[config.mk]
export PLATFORM = ihp-sg13g2
export DESIGN_NAME = mc_sequencer
export DESIGN_NICKNAME = d
export VERILOG_FILES = /design/src/rtl/mc_sequencer.sv
export SDC_FILE = /design/constraint.sdc
export NUM_CORES = 1
export LEC_CHECK = 0
export BUFFER_PORTS_ARGS = -buffer_cell sg13g2_buf_2
export CAP_MARGIN = 15
export CORE_MARGIN = 17
export CORE_UTILIZATION = 45
export DETAILED_ROUTE_END_ITERATION = 16
export PLACE_DENSITY = 0.82
export SYNTH_ARGS = -nofsm -noshare
export SYNTH_HDL_FRONTEND = slang
export SYNTH_SLANG_ARGS = --single-unit
[constraint.sdc]
create_clock -name clk -period 1.2 [get_ports clk]
set_input_delay 0.36 -clock clk [delete_from_list [all_inputs] [get_ports clk]]
set_output_delay 0.36 -clock clk [all_outputs]
set_load 0.1 [all_outputs]
[src/rtl/mc_sequencer.sv]
// Multi-cycle fetch/decode/exec/mem/wb step controller with cop0 exception and interrupt entry.
// Define MC_PERF_CNT_EN to build the 32-bit instret/cycles performance counters.
module mc_sequencer #(
  parameter int MEM_TIMEOUT = 15,
  parameter int TO_W        = 4
) (
  input  logic        clk,
  input  logic        rest,
  input  logic [2:0]  ins_class,
  input  logic        mem_ready,
  input  logic        irq,
  input  logic        irq_en,
  output logic        imem_req,
  output logic        ir_wr,
  output logic        dmem_req,
  output logic        dmem_we,
  output logic        reg_wr_en,
  output logic        cop_wr_en,
  output logic        pc_wr,
  output logic [1:0]  pc_src,
  output logic        exc_req,
  output logic [1:0]  exc_code,
  output logic        retire,
  output logic [2:0]  state,
  output logic [31:0] instret,
  output logic [31:0] cycles
);

  typedef enum logic [2:0] {
    IDLE   = 3'd0,
    FETCH  = 3'd1,
    DECODE = 3'd2,
    EXEC   = 3'd3,
    MEM    = 3'd4,
    WB     = 3'd5,
    EXC    = 3'd6,
    BAD    = 3'd7
  } state_t;

  localparam logic [2:0] CL_ALU    = 3'd0;
  localparam logic [2:0] CL_LOAD   = 3'd1;
  localparam logic [2:0] CL_STORE  = 3'd2;
  localparam logic [2:0] CL_BRANCH = 3'd3;
  localparam logic [2:0] CL_JUMP   = 3'd4;
  localparam logic [2:0] CL_COP    = 3'd5;

  localparam logic [1:0] EC_ILLEGAL = 2'd1;
  localparam logic [1:0] EC_TIMEOUT = 2'd2;
  localparam logic [1:0] EC_IRQ     = 2'd3;

  localparam logic [TO_W-1:0] TO_LAST = TO_W'((MEM_TIMEOUT > 0) ? MEM_TIMEOUT - 1 : 0);

  state_t          state_q;
  logic [2:0]      cls_q;
  logic [1:0]      exc_q;
  logic [TO_W-1:0] to_cnt;
  logic            timed_out;
  logic            take_irq;

  // A zero MEM_TIMEOUT never fires, so the counter is free to wrap while waiting.
  assign timed_out = (MEM_TIMEOUT != 0) && !mem_ready && (to_cnt == TO_LAST);
  assign take_irq  = irq & irq_en;
  assign state     = state_q;

  always_ff @(posedge clk or negedge rest) begin
    if (!rest) begin
      state_q <= IDLE;
      cls_q   <= '0;
      exc_q   <= '0;
      to_cnt  <= '0;
    end else begin
      to_cnt <= '0;
      case (state_q)
        IDLE: state_q <= FETCH;
        FETCH: begin
          if (mem_ready) begin
            state_q <= DECODE;
          end else if (timed_out) begin
            state_q <= EXC;
            exc_q   <= EC_TIMEOUT;
          end else begin
            to_cnt <= to_cnt + 1'b1;
          end
        end
        DECODE: begin
          cls_q <= ins_class;
          if (ins_class[2:1] == 2'b11) begin
            state_q <= EXC;
            exc_q   <= EC_ILLEGAL;
          end else begin
            state_q <= EXEC;
          end
        end
        EXEC: begin
          case (cls_q)
            CL_ALU, CL_COP:    state_q <= WB;
            CL_LOAD, CL_STORE: state_q <= MEM;
            default: begin
              state_q <= take_irq ? EXC : FETCH;
              if (take_irq) exc_q <= EC_IRQ;
            end
          endcase
        end
        MEM: begin
          if (mem_ready) begin
            if (cls_q == CL_STORE) begin
              state_q <= take_irq ? EXC : FETCH;
              if (take_irq) exc_q <= EC_IRQ;
            end else begin
              state_q <= WB;
            end
          end else if (timed_out) begin
            state_q <= EXC;
            exc_q   <= EC_TIMEOUT;
          end else begin
            to_cnt <= to_cnt + 1'b1;
          end
        end
        WB: begin
          state_q <= take_irq ? EXC : FETCH;
          if (take_irq) exc_q <= EC_IRQ;
        end
        EXC:     state_q <= FETCH;
        default: state_q <= IDLE;
      endcase
    end
  end

  // Moore decode; only the handshake-completion strobes look at mem_ready.
  always_comb begin
    imem_req  = 1'b0;
    ir_wr     = 1'b0;
    dmem_req  = 1'b0;
    dmem_we   = 1'b0;
    reg_wr_en = 1'b0;
    cop_wr_en = 1'b0;
    pc_wr     = 1'b0;
    pc_src    = 2'd0;
    exc_req   = 1'b0;
    exc_code  = 2'd0;
    retire    = 1'b0;
    case (state_q)
      FETCH: begin
        imem_req = 1'b1;
        ir_wr    = mem_ready;
      end
      EXEC: begin
        if (cls_q == CL_BRANCH || cls_q == CL_JUMP) begin
          pc_wr  = 1'b1;
          pc_src = 2'd1;
          retire = 1'b1;
        end
      end
      MEM: begin
        dmem_req = 1'b1;
        dmem_we  = (cls_q == CL_STORE);
        if (mem_ready && cls_q == CL_STORE) begin
          pc_wr  = 1'b1;
          retire = 1'b1;
        end
      end
      WB: begin
        reg_wr_en = (cls_q == CL_ALU) || (cls_q == CL_LOAD);
        cop_wr_en = (cls_q == CL_COP);
        pc_wr     = 1'b1;
        retire    = 1'b1;
      end
      EXC: begin
        exc_req  = 1'b1;
        pc_wr    = 1'b1;
        pc_src   = 2'd2;
        exc_code = exc_q;
      end
      default: ;
    endcase
  end

`ifdef MC_PERF_CNT_EN
  always_ff @(posedge clk or negedge rest) begin
    if (!rest) begin
      instret <= '0;
      cycles  <= '0;
    end else begin
      cycles <= cycles + 32'd1;
      if (retire) instret <= instret + 32'd1;
    end
  end
`else
  assign instret = '0;
  assign cycles  = '0;
`endif

endmodule

[ihp-sg13g2_excerpts/config.mk]
# Some lines of ihp-sg13g2/config.mk
# A value set with ?= is a default, which the design's own settings replace.
export DONT_USE_CELLS += \
sg13g2_lgcp_1 \
sg13g2_sighold \
sg13g2_slgcp_1 \
sg13g2_dfrbp_2
export CORE_MARGIN ?= 17.5
export PLACE_DENSITY ?= 0.65
export MIN_ROUTING_LAYER    ?= Metal2
export MAX_ROUTING_LAYER    ?= Metal5
[ihp-sg13g2_excerpts/tech.lef]
# Some lines of ihp-sg13g2/lef/sg13g2_tech.lef
LAYER Metal2
  TYPE ROUTING ;
  DIRECTION VERTICAL ;
  PITCH 0.48 ;
  WIDTH 0.20 ;
END Metal2
LAYER Metal3
  TYPE ROUTING ;
  DIRECTION HORIZONTAL ;
  PITCH 0.42 ;
  WIDTH 0.20 ;
END Metal3
LAYER Metal4
  TYPE ROUTING ;
  DIRECTION VERTICAL ;
  PITCH 0.48 ;
  WIDTH 0.20 ;
END Metal4
LAYER Metal5
  TYPE ROUTING ;
  DIRECTION HORIZONTAL ;
  PITCH 0.42 ;
  WIDTH 0.20 ;
END Metal5
# Some lines of ihp-sg13g2/lef/sg13g2_stdcell.lef
SITE CoreSite
  CLASS CORE ;
  SIZE 0.48 BY 3.78 ;
END CoreSite
[ihp-sg13g2_excerpts/setRC.tcl]
# Some lines of ihp-sg13g2/setRC.tcl
# kohm/um and pF/um, for estimates until the routed wires are extracted.
set_layer_rc -layer Metal2 -resistance 2.53519E-03 -capacitance 1.69121E-04
set_layer_rc -layer Metal3 -resistance 1.54329E-03 -capacitance 1.82832E-04
set_layer_rc -layer Metal4 -resistance 6.31424E-04 -capacitance 1.66454E-04
set_layer_rc -layer Metal5 -resistance 6.84051E-04 -capacitance 8.57431E-05
set_wire_rc -signal -resistance 2.07259E-03 -capacitance 1.73072E-04
set_wire_rc -clock -resistance 2.48603E-03 -capacitance 1.44812E-04
[ihp-sg13g2_excerpts/cells.lib]
/* An excerpt, not the whole library; the values are those that the flow read. Cells: for some kinds
   of gate, the type with the most total area after synthesis (run 1). It also covers part of the
   worst setup path after layout (run 1). Some of that path's arcs have their delay table, with only
   the index points near the path's slews and loads. Of an arc's conditions, only those that set its
   delay on the path are kept. The other tables are samples, cut to their first index points.
   Everything else is left out. */
/* ihp-sg13g2/lib/sg13g2_stdcell_typ_1p20V_25C.lib */
library (sg13g2_stdcell_typ_1p20V_25C) {
  delay_model : table_lookup;
  capacitive_load_unit (1,pf);
  leakage_power_unit : "1pW";
  time_unit : "1ns";
  voltage_unit : "1V";
  input_threshold_pct_fall : 50;
  input_threshold_pct_rise : 50;
  nom_temperature : 25;
  nom_voltage : 1.2;
  output_threshold_pct_fall : 50;
  output_threshold_pct_rise : 50;
  slew_lower_threshold_pct_fall : 20;
  slew_lower_threshold_pct_rise : 20;
  slew_upper_threshold_pct_fall : 80;
  slew_upper_threshold_pct_rise : 80;
  operating_conditions (sg13g2_stdcell_typ_1p20V_25C) {
    process : 1;
    temperature : 25;
    voltage : 1.2;
  }
  power_lut_template (POWER_7x7ds1) {
    variable_1 : input_transition_time;
    variable_2 : total_output_net_capacitance;
  }
  lu_table_template (TIMING_DELAY_7x7ds1) {
    variable_1 : input_net_transition;
    variable_2 : total_output_net_capacitance;
  }
  power_lut_template (passive_POWER_7x1ds1) {
    variable_1 : input_transition_time;
  }
  cell (sg13g2_a22oi_1) {
    area : 10.8486;
    pin (Y) {
      direction : "output";
      function : "!((A1*A2)+(B1*B2))";
      timing () {
        related_pin : "A1";
        timing_sense : negative_unate;
        timing_type : combinational;
        when : "(A2 * B1)";
        cell_rise (TIMING_DELAY_7x7ds1) {
          index_1 ("0.0186, 0.0966, 0.174");
          index_2 ("0.001, 0.0234");
          values ( \
            "0.0540753, 0.18555", \
            "0.082028, 0.218856", \
            "0.0986505, 0.246579" \
          );
        }
      }
    }
    pin (A1) {
      direction : "input";
      capacitance : 0.00310361;
    }
    pin (A2) {
      direction : "input";
      capacitance : 0.00309569;
    }
    pin (B1) {
      direction : "input";
      capacitance : 0.00303787;
    }
    pin (B2) {
      direction : "input";
      capacitance : 0.00301539;
    }
  }
  cell (sg13g2_buf_1) {
    area : 7.2576;
    cell_leakage_power : 110.317;
    pin (X) {
      direction : "output";
      function : "A";
      internal_power () {
        related_pin : "A";
        rise_power (POWER_7x7ds1) {
          index_1 ("0.0186, 0.0966");
          index_2 ("0.001, 0.0234");
          values ( \
            "0.00571442, 0.00612442", \
            "0.00544305, 0.00577911" \
          );
        }
      }
    }
    pin (A) {
      direction : "input";
      capacitance : 0.00226339;
    }
  }
  cell (sg13g2_buf_16) {
    area : 45.36;
    pin (X) {
      direction : "output";
      function : "A";
      timing () {
        related_pin : "A";
        timing_sense : positive_unate;
        timing_type : combinational;
        cell_fall (TIMING_DELAY_7x7ds1) {
          index_1 ("0.0186, 0.0966, 0.174");
          index_2 ("0.001, 0.3744");
          values ( \
            "0.0631229, 0.12956", \
            "0.100157, 0.167888", \
            "0.124746, 0.194519" \
          );
        }
      }
    }
    pin (A) {
      direction : "input";
      capacitance : 0.0170499;
    }
  }
  cell (sg13g2_dfrbpq_1) {
    area : 48.9888;
    cell_leakage_power : 510.516;
    pin (Q) {
      direction : "output";
      function : "IQ";
    }
    pin (CLK) {
      direction : "input";
      capacitance : 0.00276968;
      internal_power () {
        rise_power (passive_POWER_7x1ds1) {
          index_1 ("0.0186, 0.0966, 0.174");
          values ( \
            "0.0110468, 0.0106605, 0.0106869" \
          );
        }
      }
    }
    pin (D) {
      direction : "input";
      capacitance : 0.00141962;
    }
    pin (RESET_B) {
      direction : "input";
      capacitance : 0.00508666;
    }
    ff (IQ,IQN) {
      clear : "RESET_B'";
      clocked_on : "CLK";
      next_state : "D";
    }
  }
  cell (sg13g2_nor2_1) {
    area : 7.2576;
    cell_leakage_power : 82.9235;
    pin (Y) {
      direction : "output";
      function : "!(A+B)";
    }
    pin (A) {
      direction : "input";
      capacitance : 0.00304068;
    }
    pin (B) {
      direction : "input";
      capacitance : 0.00291906;
    }
  }
  cell (sg13g2_nor2_2) {
    area : 10.8864;
    pin (Y) {
      direction : "output";
      function : "!(A+B)";
      timing () {
        related_pin : "A";
        timing_sense : negative_unate;
        timing_type : combinational;
        cell_fall (TIMING_DELAY_7x7ds1) {
          index_1 ("0.0186, 0.0966, 0.174");
          index_2 ("0.001, 0.0234, 0.039");
          values ( \
            "0.0236448, 0.0508169, 0.0683908", \
            "0.0488899, 0.091966, 0.11369", \
            "0.0630889, 0.119788, 0.147083" \
          );
        }
      }
    }
    pin (A) {
      direction : "input";
      capacitance : 0.00580332;
    }
    pin (B) {
      direction : "input";
      capacitance : 0.00560432;
    }
  }
  cell (sg13g2_o21ai_1) {
    area : 9.072;
    cell_leakage_power : 126.64;
    pin (Y) {
      direction : "output";
      function : "!((A1+A2)*B1)";
    }
    pin (A1) {
      direction : "input";
      capacitance : 0.00337155;
    }
    pin (A2) {
      direction : "input";
      capacitance : 0.0033406;
    }
    pin (B1) {
      direction : "input";
      capacitance : 0.00320963;
    }
  }
  cell (sg13g2_or3_2) {
    area : 14.5152;
    pin (X) {
      direction : "output";
      function : "(A+B+C)";
      timing () {
        related_pin : "A";
        timing_sense : positive_unate;
        timing_type : combinational;
        cell_fall (TIMING_DELAY_7x7ds1) {
          index_1 ("0.0186, 0.0966");
          index_2 ("0.001, 0.0468");
          values ( \
            "0.167108, 0.257825", \
            "0.194383, 0.285691" \
          );
        }
      }
    }
    pin (A) {
      direction : "input";
      capacitance : 0.00258569;
    }
    pin (B) {
      direction : "input";
      capacitance : 0.00252154;
    }
    pin (C) {
      direction : "input";
      capacitance : 0.00239671;
    }
  }
}
# After elaboration in Yosys (flattened, before gate mapping)
# Index checks and enable logic that the tools add are counted.
dict set report word_totals {
  reg_bits 12
  latch_bits 0
  mem_bits_rw 0
  mem_bits_ro 0
  inputBits 8
  out_inout_bits 80
  word_cells 71
  memories 0
}
dict set report op_classes {
  addsub 1
  n_mul 0
  div 0
  order_cmp 0
  eq_ne 17
  n_shift 0
  muxes 33
  bitwise 1
  reduce_logical 15
}
# operator n
set op_table {}
lappend op_table {{$mux W3} 6}
lappend op_table {{$pmux W3 S6} 1}
lappend op_table {{$mux W2} 8}
lappend op_table {{$eq A3 B3 Y1 const B} 5}
lappend op_table {{$eq A3 B2 Y1 const B} 4}
lappend op_table {{$mux W4} 3}
lappend op_table {{$mux W1} 10}
lappend op_table {{$pmux W2 S5} 1}
lappend op_table {{$reduce_or A2 Y1} 5}
lappend op_table {{$eq A3 B1 Y1 const B} 2}
lappend op_table {{$logic_not A3 Y1} 2}
lappend op_table {{$ne A2 B2 Y1 const B} 3}
lappend op_table {{$pmux W1 S3} 2}
lappend op_table {{$pmux W3 S2} 1}
lappend op_table {{$reduce_and A5 Y1} 1}
lappend op_table {{$reduce_bool A5 Y1} 1}
lappend op_table {{$add A4 B1 Y4 const B} 1}
lappend op_table {{$eq A4 B4 Y1 const B} 1}
lappend op_table {{$pmux W2 S2} 1}
lappend op_table {{$reduce_or A4 Y1} 1}
lappend op_table {{$ne A3 B3 Y1 const B} 1}
lappend op_table {{$eq A2 B2 Y1 const B} 1}
lappend op_table {{$logic_and A1 B1 Y1} 2}
lappend op_table {{$logic_or A1 B1 Y1} 2}
lappend op_table {{other kinds (2)} 2}

# Longest topological paths before layout
# Gate-level depths: netlist (run 1).
dict set report logic_depth {
  depth_word 5
  mapped_depth 6
}

# Worst setup path after synthesis (run 1)
# No wires, ideal clock.
dict set report synth_path {
  path_type {reg-to-output}
  startpoint {reg state_q[2], in the netlist state[2]}
  endpoint {out pc_wr}
  arrival_time_ns 2.048
  setup_slack_ns -1.208
  stages_incl_launch_ff 5
  cell_sequence {dfrbpq_1 > buf_4 > nand2b_1 > nor2_1 > or3_1}
}
dict set report synth_between {
  elab_chain_cells 3
  elab_cells_between_ends 6
  cone_classes {eq/ne: 4; mux: 1; reduce/logical: 1}
}
# element line
set synth_lines {}
lappend synth_lines {{from (decl)} 53} ;# state_t state_q;
lappend synth_lines {{from (signal assigned)} 99} ;# state_q <= take_irq ? EXC : FETCH;
lappend synth_lines {{from (signal assigned)} 107} ;# state_q <= take_irq ? EXC : FETCH;
lappend synth_lines {{from (signal assigned)} 120} ;# state_q <= take_irq ? EXC : FETCH;
lappend synth_lines {{$eq A3 B3 Y1} 142} ;# case (state_q)
lappend synth_lines {{$reduce_or A2 Y1 (no source line)} -}
lappend synth_lines {{$pmux W1 S3 *} 142}
lappend synth_lines {{to (decl)} 19} ;# output logic pc_wr,
# Every way passes the cells marked *; elsewhere a longest branch is shown, timed or not.

# Worst setup path in the final report (run 1)
dict set report layout_path {
  startpoint {reg state_q[1], in the netlist state[1]}
  endpoint {out pc_wr}
}
# Same word-level chain as after synthesis.

# Cells and area after synthesis (run 1), for the excerpt's cell types
# lib_cell n total_area_um2
set synth_cell_usage {}
lappend synth_cell_usage {dfrbpq_1 12 587.9}
lappend synth_cell_usage {buf_1 66 479.0}
lappend synth_cell_usage {nor2_1 20 145.2}
lappend synth_cell_usage {o21ai_1 15 136.1}
lappend synth_cell_usage {a22oi_1 5 54.2}
lappend synth_cell_usage {{other types (26)} 75 740.3}
lappend synth_cell_usage {total 193 2142.6}

# Worst setup path after layout (run 1), arc by arc
# Loads are pin plus wire capacitance. Wire resistance can move a delay away from a plain table lookup.
dict set report layout_path_start {
  path_type {reg-to-output}
  launch_clock_arrival_ns 0.1648
}
# lib_cell arc edge_in_out input_wire_delay_ns input_slew_ns fanout load_cap_pF cell_delay_ns
set layout_path_arcs {}
lappend layout_path_arcs {dfrbpq_2 {CLK -> Q} {rise -> rise} 0.0000 0.0662 5 0.0226 0.2240}
lappend layout_path_arcs {nand2b_2 {A_N -> Y} {rise -> rise} 0.0002 0.0578 2 0.0138 0.1068}
lappend layout_path_arcs {nor2_2 {A -> Y} {rise -> fall} 0.0001 0.0451 2 0.0120 0.0481}
lappend layout_path_arcs {a22oi_1 {A1 -> Y} {fall -> rise} 0.0002 0.0332 1 0.0101 0.1130}
lappend layout_path_arcs {nor2_2 {B -> Y} {rise -> fall} 0.0001 0.1241 2 0.0076 0.0580}
lappend layout_path_arcs {or3_2 {A -> X} {fall -> fall} 0.0001 0.0373 1 0.0174 0.2062}
lappend layout_path_arcs {buf_16 {A -> X} {fall -> fall} 0.0001 0.0615 1 0.1037 0.1012}
dict set report layout_path_end {
  arrival_time_ns 1.0246
  required_ns 0.8400
  setup_slack_ns -0.1846
}

==> results.txt, run 1 <==
- Worst reg-to-reg path cell count: 13
- Of all nets on the critical path, the largest fanout is 5.
- The wire-length estimate of the detail-placed layout is 4500 um.
* Share of the yosys chip area belonging to registers: 0.274
- Die area: 10600 um2
- The core region is 4410 um2.
* Detailed Route Iter0 Violations: 150
- Number of buffers added on ports: 23
- Clock tree synthesis inserted a total of 3 buffers.
* Total number of tap cells: 0
- Hold-fix buffers, CTS: 0
* Number of warnings reported in the yosys synthesis log: 1
- For this run, the slowest stage of the critical path takes 0.22 ns.
- The worst pin sits at a relative slew slack of 0.905.
- Slowest cell on crit path: dfrbpq_2
- Ratio of routed vias to standard cells: 4.83
* Placed Cells: 227
* Sum Neg Setup Slack: -1.32 ns
* Weighted congestion reported at the end of routability-driven placement: 0.533
- Startpoint of the tightest hold check path: exc_q[1]
* Mean post-synth cell area: 11.1 um2
* Final critical path time including I/O delays and setup: 1.38 ns
* Endpoint of the most critical setup path: pc_wr
- Total Nets Final: 260
* Peak Freq: 722 MHz
- Count of antenna diodes in the layout: 0
- The first global-routing pass estimated 8610 um of wire.
- For flop-to-flop paths, the worst setup slack is -0.12 ns.
- Data required, critical path: 0.84 ns
* I/O Pins: 88
* Sequential cell area: 597 um2
- Number of remaining DRC errors: 0
* Metal2 demand-to-capacity share in global routing: 0.191
- Final hold analysis gives a worst-case slack of 0.307 ns.
* HP Class: register to register
- The worst register-to-register path ends at state[0].
- The synthesized design contains 12 register bits.
- Data arrival at the endpoint of the critical path: 1.02 ns
- Vias after detailed routing: 1213
- The count of cells in the finished layout, fillers not included, comes to 251.
- Global-route total usage across every layer: 0.0733
- GR Util Metal4: 0.00823
- Number of nets still failing antenna checks after routing: 0
- The library cell used most frequently in the layout, excluding fill and tap cells, is tielo.
- Setup violations remaining at the end of the flow were counted as 12.
- CP Class: register to output pin
* Max cap viols: 0
* CP endpoint kind: output pin
- The number of global-route vias before repair was 1243.
* Clock latency reported for the late side of the worst-skew pair: 0.17 ns
- Synthesized area: 2140 um2
- Leaving out fill and tap cells, the most frequent cells in the layout are 64 x tielo, 26 x buf_1, 20 x buf_2.
* Antenna violations before repair: 0
- In the final layout, the multi-input gates occupy 1060 um2.
- Metal2 is the most crowded layer.
* Remaining global-route overflow: 0
* Cell Pwr Density: 1030 nW/um2
- Root buffer cell: buf_2
- Final worst slack: -0.185 ns
- The final number of max-transition violations is 0.
* Clock tree from TritonCTS: built
- Site row count: 17
- The cell count after synthesis came out at 193.
- Violated checks: negative setup slack
* Initial core utilization: 0.486
- The signal on the critical path passes through nand2b_2 > nor2_2 > a22oi_1 > nor2_2 > or3_2 > buf_16.
- Endpoints failing hold: 0
* Critical R2R Launch: state[2]
- The finished cells cover 3210 um2.
* Max-fanout violation count: 0
- The cell that appears most often on the critical path is nor2_2.
- CTS built an H-tree with a depth of 1.
- Of the cells placed in the final design, the portion with a size suffix greater than 1 is 0.287.
* Length of the first detailed-routing pass in iterations: 4
- From left edge to right edge, the die measures 103 um.
- The longest clock path from root to sink contains 2 buffers.
* Pin count of the biggest net entering global routing: 9
* Final worst path period share: 1.15
- Sink Count: 12
* Leakage power figure: 0.108 uW
- After detailed routing, the average wire length per cell comes to 23.4 um.
- For this run, global-route usage on Metal3 was measured as 0.106.
- The area growth from synthesis to layout is 49.9%.
- At the pin with the least slew margin, the transition time is 0.238 ns.
- Total of fill cells in the finished design: 200
* Floorplan die height: 103 um
- Clock transition at the registers of the reported paths: 0.07 ns
* Post-Place Cell Area: 2910 um2
* Run status: finished, violations left
- The clock arrives with 0.00832 ns of skew.
- Worst IR Drop VDD: 7.93 mV
- Start point of the critical path: state[1]
- Critical Path Source Type: register
* Wirelength, routed: 5870 um
- In this run, distinct cell masters in the synthesized netlist total 31.
* Unrepaired setup endpoints after global routing: true
[registers in the layout, summed over array words and instances, names as in the netlist]
register and count:
state 3, to_cnt 4, exc_q 2, cls_q 3
[per-layer routing]
| layer | up-vias | wire length [um] |
|---|---|---|
| Metal5 | - | 0 |
| Metal4 | 0 | 275 |
| Metal3 | 45 | 2390 |
| Metal2 | 540 | 3210 |
| Metal1 | 628 | - |
[layout make-up]
class / count / area share
timing repair buffer: 61 / 0.320
inverter: 5 / 0.00960
clock buffer: 4 / 0.0107
tie: 64 / 0.145
sequential: 12 / 0.186
multi-input combinational: 105 / 0.329
[through the flow]
stage	total power, uW	worst slack, ns	utilization
after detailed placement	2910	-0.177	0.659
final	3310	-0.185	0.728
after global routing	3460	-0.261	0.728
after CTS	3180	-0.144	0.708
after global placement	2880	-0.134	0.659
after floorplan	2420	-0.521	-
[cells in the mapped netlist, drive strengths merged]
library cell  count  area [um2]
nand3             5        45.4
or3               1        12.7
dfrbpq           12         588
mux2              3        58.1
nand3b            1        12.7
nand2            19         142
nand2b            4        36.3
nor4              2        21.8
a21oi             6        54.4
buf              70         541
o21ai            15         136
inv               5        29.0
or2               4        36.3
a22oi             5        54.2
a221oi            1        14.5
nand4             1        10.9
and2              4        36.3
tielo             1        7.26
xnor2             2        29.0
nor2b             4        47.2
nor3              5        45.4
xor2              1        14.5
a21o              2        25.4
nor2             20         145
[critical path, delay by kind of cell (launching register included)]
kind / cells / cell delay (ns)
flip-flops: 1 / 0.22
AO/OA/AOI/OAI: 1 / 0.11
AND/OR/NAND/NOR: 4 / 0.43
buffers and inverters: 1 / 0.10
[how the worst min path moves through the flow]
| stage | depth (start not counted) | slack [ns] | to |
|---|---|---|---|
| 6_report | 2 | 0.31 | exc_q[1] |
| 3_3_place_gp | 2 | 0.28 | exc_q[1] |
| 3_5_place_dp | 2 | 0.28 | exc_q[1] |
| 2_1_floorplan | 2 | 0.26 | exc_q[1] |
| 4_1_cts | 2 | 0.31 | exc_q[1] |
| 5_1_grt | 3 | 0.33 | cls_q[0] |
[power by group]
part / switching [uW] / internal [uW] / total [uW]
sequential: 92.9 / 742 / 835
clock: 85.5 / 59.4 / 145
combinational: 1490 / 837 / 2330
[timing repair]
item,in CTS,in global routing
setup buffers,18,5
setup endpoints to repair,13,18
resized for setup,8,16
pin swaps,12,16
[logic make-up (layout without fill, tap and decap cells)]
| kind of cell | after synthesis | after routing | share of synthesized area |
|---|---|---|---|
| and+or+nand+nor | 70 | 70 | 0.276 |
| buffers and inverters | 75 | 70 | 0.266 |
| muxes | 3 | 3 | 0.0271 |
| xor gates and xnor gates | 3 | 3 | 0.0203 |
| AOI/OAI and AO/OA | 29 | 29 | 0.133 |
| other | 1 | 64 | 0.00339 |
| DFF | 12 | 12 | 0.274 |
(Power assumes the default switching activity.)
==> run 2, diff against run 1 <==
==> constraint.sdc (replaced) <==
create_clock -name clk -period 1.35 [get_ports clk]
set_input_delay 0.405 -clock clk [delete_from_list [all_inputs] [get_ports clk]]
set_output_delay 0.405 -clock clk [all_outputs]
set_load 0.1 [all_outputs]
==> run 2 against run 1 <==
  * The run still ends with negative setup slack unresolved
  * Via count is 7.0% lower
  * Wire length is 11% lower
  * Power is 16% lower
  * Register-to-register slack better by 0.29 ns
  * Combinational power is 18% lower
  * Critical endpoint unchanged
  * Largest power group unchanged
==> results.txt, run 2 (synthesized netlist as in run 1, its figures left out) <==
* Number of buffers added on ports: 23
- Data arrival at the endpoint of the critical path: 1.04 ns
- TritonCTS built the clock tree.
- The number of max-fanout violations in the final report is 0.
- After layout, the design draws a total of 2800 uW.
- Length of the first detailed-routing pass in iterations: 4
* Fraction of layout instances using a drive strength above 1: 0.262
* Total Nets Final: 246
* Flip-flop count of the largest register, all copies and words added: 4
- Vias after detailed routing: 1128
* CP Class: primary input to output pin
* Data required, critical path: 0.95 ns
- Setup violations remaining at the end of the flow were counted as 5.
* Violated checks: negative setup slack
* Number of max-slew violations in the final report: 0
- The routed design uses 2270 um of Metal3 wire.
* Layout-stage area growth over the synthesis result: 43.0%
- Floorplan die height: 103 um
- Worst IR Drop VDD: 5.12 mV
* Clock transition at the registers of the reported paths: 0.06 ns
- Final worst path period share: 1.07
- Final critical path time including I/O delays and setup: 1.45 ns
* Detailed Route Iter0 Violations: 201
* Core Region: 4410 um2
* Maximum level of the CTS H-tree: 1
- Root buffer cell: buf_2
* Largest reg by FF count: to_cnt
- On the final layout, the worst clock skew is 0.0158 ns.
- STA classifies the critical path endpoint as an output pin.
- Site row count: 17
- The run finished, with violations left.
* Chip width: 103 um
- Normalized max-slew margin: 0.898
* Wirelength, routed: 5230 um
- Setup slack, reg-to-reg: 0.17 ns
- Sink Count: 12
- Hold timing on the final database bottoms out at a slack of 0.293 ns.
* Length of routed wiring on Metal2: 2770 um
- Critical Path Source Type: primary input
- Count of antenna diodes in the layout: 0
* Total of fill cells in the finished design: 212
* Number of nets still failing antenna checks after routing: 0
- For the worst-skew pair, the clock arrives at the later sink with an insertion delay of 0.18 ns.
- The congestion estimate from routability-driven global placement came to 0.548.
- The top cell types in the final layout, fill and taps aside, are 64 x tielo, 20 x buf_1, 15 x nand2_1, 15 x o21ai_1, 14 x buf_2.
- After detailed routing, the average wire length per cell comes to 22.1 um.
* Die area: 10600 um2
* Clock Tree Buf Depth: 2
* Commonest non-fill, non-tap cell in the layout: tielo
- I/O Pins: 88
* Antenna violations before repair: 0
* Peak Freq: 690 MHz
- Entering global routing, the biggest net connects 9 pins.
- Of all nets on the critical path, the largest fanout is 2.
- Via count of the first global-routing pass: 1139
* Wire length of the first global-routing pass: 7860 um
- Remaining global-route overflow: 0
- Initial core utilization: 0.486
* Endpoints failing hold: 0
- Metal4 wire length: 195 um
* Unrepaired setup endpoints after global routing: true
- After routing the design area is 3060 um2.
- Global-route total usage across every layer: 0.0667
* HP Class: register to register
- Across the placement rows, the number of tap cells is 0.
- In the routed layout, each cell is associated on average with a via count of 4.76.
- Leakage power figure: 0.113 uW
* Number of remaining DRC errors: 0
- At the end of the flow the core is filled with cells to 0.695.
- Max cap viols: 0
- The HPWL after detailed placement is 4300 um.
- Once placement finished, the instance area stood at 2840 um2.
- At the pin with the least slew margin, the transition time is 0.256 ns.
* Number of CTS-inserted buffers: 3
- Setup slack on the critical path of the routed design comes to -0.0996 ns.
* Cell Pwr Density: 913 nW/um2
run 2: power breakdown:
group,total (uW),switching [uW],internal (uW)
logic,1920,1270,653
registers,744,81.1,663
clock network,130,76.7,52.8
run 2: final cells by class:
class | instances | area [um2] | area share
Multi-Input combinational cell | 105 | 1050 | 0.342
Timing Repair Buffer | 47 | 891 | 0.291
Sequential cell | 12 | 599 | 0.195
Tie cell | 64 | 464 | 0.152
Clock buffer | 4 | 34.5 | 0.0112
Inverter | 5 | 29.0 | 0.00947
run 2: through the flow:
step	setup TNS [ns]	setup slack, ns	std cells
2_1_floorplan	-2.82	-0.416	256
3_3_place_gp	-0.130	-0.0729	222
6_report	-0.220	-0.0996	237
4_1_cts	-0.141	-0.0625	233
5_1_grt	-0.920	-0.164	237
3_5_place_dp	-0.181	-0.0966	222
run 2: repair_timing:
action | in CTS | in global routing
setup buffers | 7 | 4
gates resized for setup | 6 | 12
setup endpoints to repair | 8 | 12
hold buffers | 0 | 0
pin swaps | 8 | 2
run 2: worst paths after layout:
| path | from | to | depth (start not counted) |
|---|---|---|---|
| max | mem_ready | pc_wr | 7 |
| min | exc_q[1] | exc_q[1] | 2 |
| max reg2reg | cls_q[1] | exc_q[0] | 7 |
| min reg2reg | exc_q[1] | exc_q[1] | 2 |
| max in group asynchronous | rest | exc_q[0] | 2 |
| min in group asynchronous | rest | to_cnt[1] | 1 |
run 2: metal layers:
metal,GRT usage,part of all wire
Metal5,0,0
Metal4,0,0.037
Metal3,0.103,0.43
Metal2,0.173,0.53
run 2: critical path, stage by stage:
cell and delay [ns]:
buf_16 0.06, nand2b_1 0.05, nor2_2 0.05, a22oi_1 0.11
nor2_2 0.07, or3_2 0.20, buf_16 0.10
==> run 3, diff against run 2 <==
--- a/config.mk
+++ b/config.mk
@@ -11,6 +11,7 @@
 export CORE_UTILIZATION = 45
 export DETAILED_ROUTE_END_ITERATION = 16
 export PLACE_DENSITY = 0.82
+export REMOVE_ABC_BUFFERS = 1
 export SYNTH_ARGS = -nofsm -noshare
 export SYNTH_HDL_FRONTEND = slang
 export SYNTH_SLANG_ARGS = --single-unit
==> run 3 against run 2 <==
  * The run still ends with negative setup slack unresolved
  * Largest cell class unchanged
  * Clock skew fell by 0.012 ns
  * Critical endpoint unchanged
  * Cell count increased by 1.7%
  * Highest routed layer unchanged
  * Register-to-register slack lost 0.10 ns
  * Die area is the same
  * Utilization is 0.53 points higher
  * Wire length is 3.4% higher
==> results.txt, run 3 (synthesized netlist as in run 1, its figures left out) <==
- The root buffer cell chosen for the clock tree is buf_2.
- Clock latency on the worst-skew pair, taken at its later pin, is 0.17 ns.
* Wire length of the first global-routing pass: 7860 um
- Counting the buffers created by CTS gives 3.
- After detailed routing, the average wire length per cell comes to 22.5 um.
* Cell area after layout: 3090 um2
- In this run the cell area measured after placement is 2790 um2.
- The layout has 218 filler cells.
* Number of nets still failing antenna checks after routing: 0
- Max cap viols: 0
- At the worst endpoint, the required time is 0.95 ns.
- Fraction of layout instances using a drive strength above 1: 0.249
* Normalized max-slew margin: 0.904
- The worst path in the final design needs a cycle of 1.44 ns, including I/O delays and setup.
* Die area: 10600 um2
- Final Setup Violations: 9
- Clock transition at the registers of the reported paths: 0.07 ns
- Entering global routing, the biggest net connects 9 pins.
- The first detailed-routing pass took 4 iterations.
- The number of failing hold endpoints at the final stage came to 0.
- Hold is met by 0.298 ns.
- HP Class: register to register
* Actual transition at the worst max-transition pin: 0.241 ns
- Global-route total usage across every layer: 0.0673
* Number of max-slew violations in the final report: 0
- Clock Tree Buf Depth: 2
- Via count of the first global-routing pass: 1125
* Cell Pwr Density: 913 nW/um2
- Counting flops per register, the top entry is to_cnt.
* Final worst path period share: 1.06
- Detailed Route Iter0 Violations: 141
- Max-fanout violation count: 0
* Run status: finished, violations left
- Core Region: 4410 um2
- The routed design uses 300 um of Metal4 wire.
- Data arrival at the endpoint of the critical path: 1.03 ns
- Setup slack on the critical path of the routed design comes to -0.0877 ns.
- The register with the most flip-flops in the layout has 4 of them.
- The area growth from synthesis to layout is 44.1%.
- Half-perimeter wire length after placement: 4410 um
- In the routed layout, each cell is associated on average with a via count of 4.73.
* Unrepaired setup endpoints after global routing: true
- From bottom edge to top edge, the die measures 103 um.
* Largest clock skew in the final design: 0.00336 ns
- Clock tree from TritonCTS: built
- Pin placement for this block handled 88 I/O pins.
- Worst IR Drop VDD: 6.41 mV
* CP Class: primary input to output pin
- Count of antenna diodes in the layout: 0
- Peak Freq: 696 MHz
- Along the worst path, the maximum fanout reaches 2.
- Wirelength, routed: 5410 um
- In the layout the commonest cells are 64 x tielo, 23 x buf_1, 17 x nand2_1.
- The detailed router put a total of 2830 um of wire on Metal2.
- Core Util, Final: 0.700
- Weighted congestion reported at the end of routability-driven placement: 0.507
- Hold repair after CTS inserted 0 buffers.
- Violated checks: negative setup slack
* Number of buffers added on ports: 23
- Sink Count: 12
* Leakage power figure: 0.111 uW
* Vias after detailed routing: 1139
* Antenna violations before repair: 0
* Total number of tap cells: 0
* Number of remaining DRC errors: 0
- The floorplan step set the die width to 103 um.
- For this run the aggregate overflow at the end of global routing stands at 0.
- Critical Path Source Type: primary input
- The library cell used most frequently in the layout, excluding fill and tap cells, is tielo.
* Total Nets Final: 251
* Site row count: 17
* Initial core utilization: 0.486
* Metal3 wire length: 2290 um
- In this run the number of H-tree levels came out at 1.
* CP endpoint kind: output pin
[run 3: area by class of cell]
class	instances	area [um2]	area share
Clock buffer	3	27.2	0.00881
Sequential cell	12	599	0.194
Timing Repair Buffer	52	929	0.301
Tie cell	64	464	0.150
Multi-Input combinational cell	105	1040	0.337
Inverter	5	29.0	0.00940
[run 3: repair_timing]
| action | CTS | global route |
|---|---|---|
| pin swaps | 3 | 6 |
| setup buffers | 8 | 7 |
| setup endpoints to repair | 12 | 12 |
| resized for setup | 20 | 13 |
[run 3: stage by stage]
step | setup slack [ns] | total power (uW) | TNS [ns] | cells
finish | -0.0877 | 2820 | -0.456 | 241
global placement | -0.109 | 2460 | -0.208 | 224
CTS | -0.0803 | 2690 | -0.183 | 234
detailed placement | -0.125 | 2480 | -0.249 | 224
floorplan | -1.74 | 1970 | -12.14 | 186
global route | -0.160 | 2970 | -1.31 | 241
[run 3: report_power, final]
group / internal [uW] / total (uW) / switching [uW]
sequential: 664 / 765 / 101
combinational: 673 / 1940 / 1270
clock: 44.6 / 117 / 72.4
[run 3: worst paths after layout]
path | start | to | slack (ns) | cells after the start
max | mem_ready | pc_wr | -0.09 | 7
min reg2reg | exc_q[1] | exc_q[1] | 0.30 | 2
min | exc_q[1] | exc_q[1] | 0.30 | 2
max reg2reg | state[1] | cls_q[2] | 0.07 | 7
min in group asynchronous | rest | state[2] | 0.44 | 1
max in group asynchronous | rest | exc_q[0] | 0.61 | 2
[run 3: worst max-delay path, stage by stage]
cell      delay (ns)
buf_16          0.06
nand2b_1        0.05
nor2_2          0.04
a22oi_1         0.11
nor2_2          0.06
or3_1           0.19
buf_16          0.11
[run 3: metal layers]
| metal | global-route usage | share of wire |
|---|---|---|
| Metal5 | 0 | 0 |
| Metal4 | 0 | 0.055 |
| Metal3 | 0.105 | 0.42 |
| Metal2 | 0.173 | 0.52 |
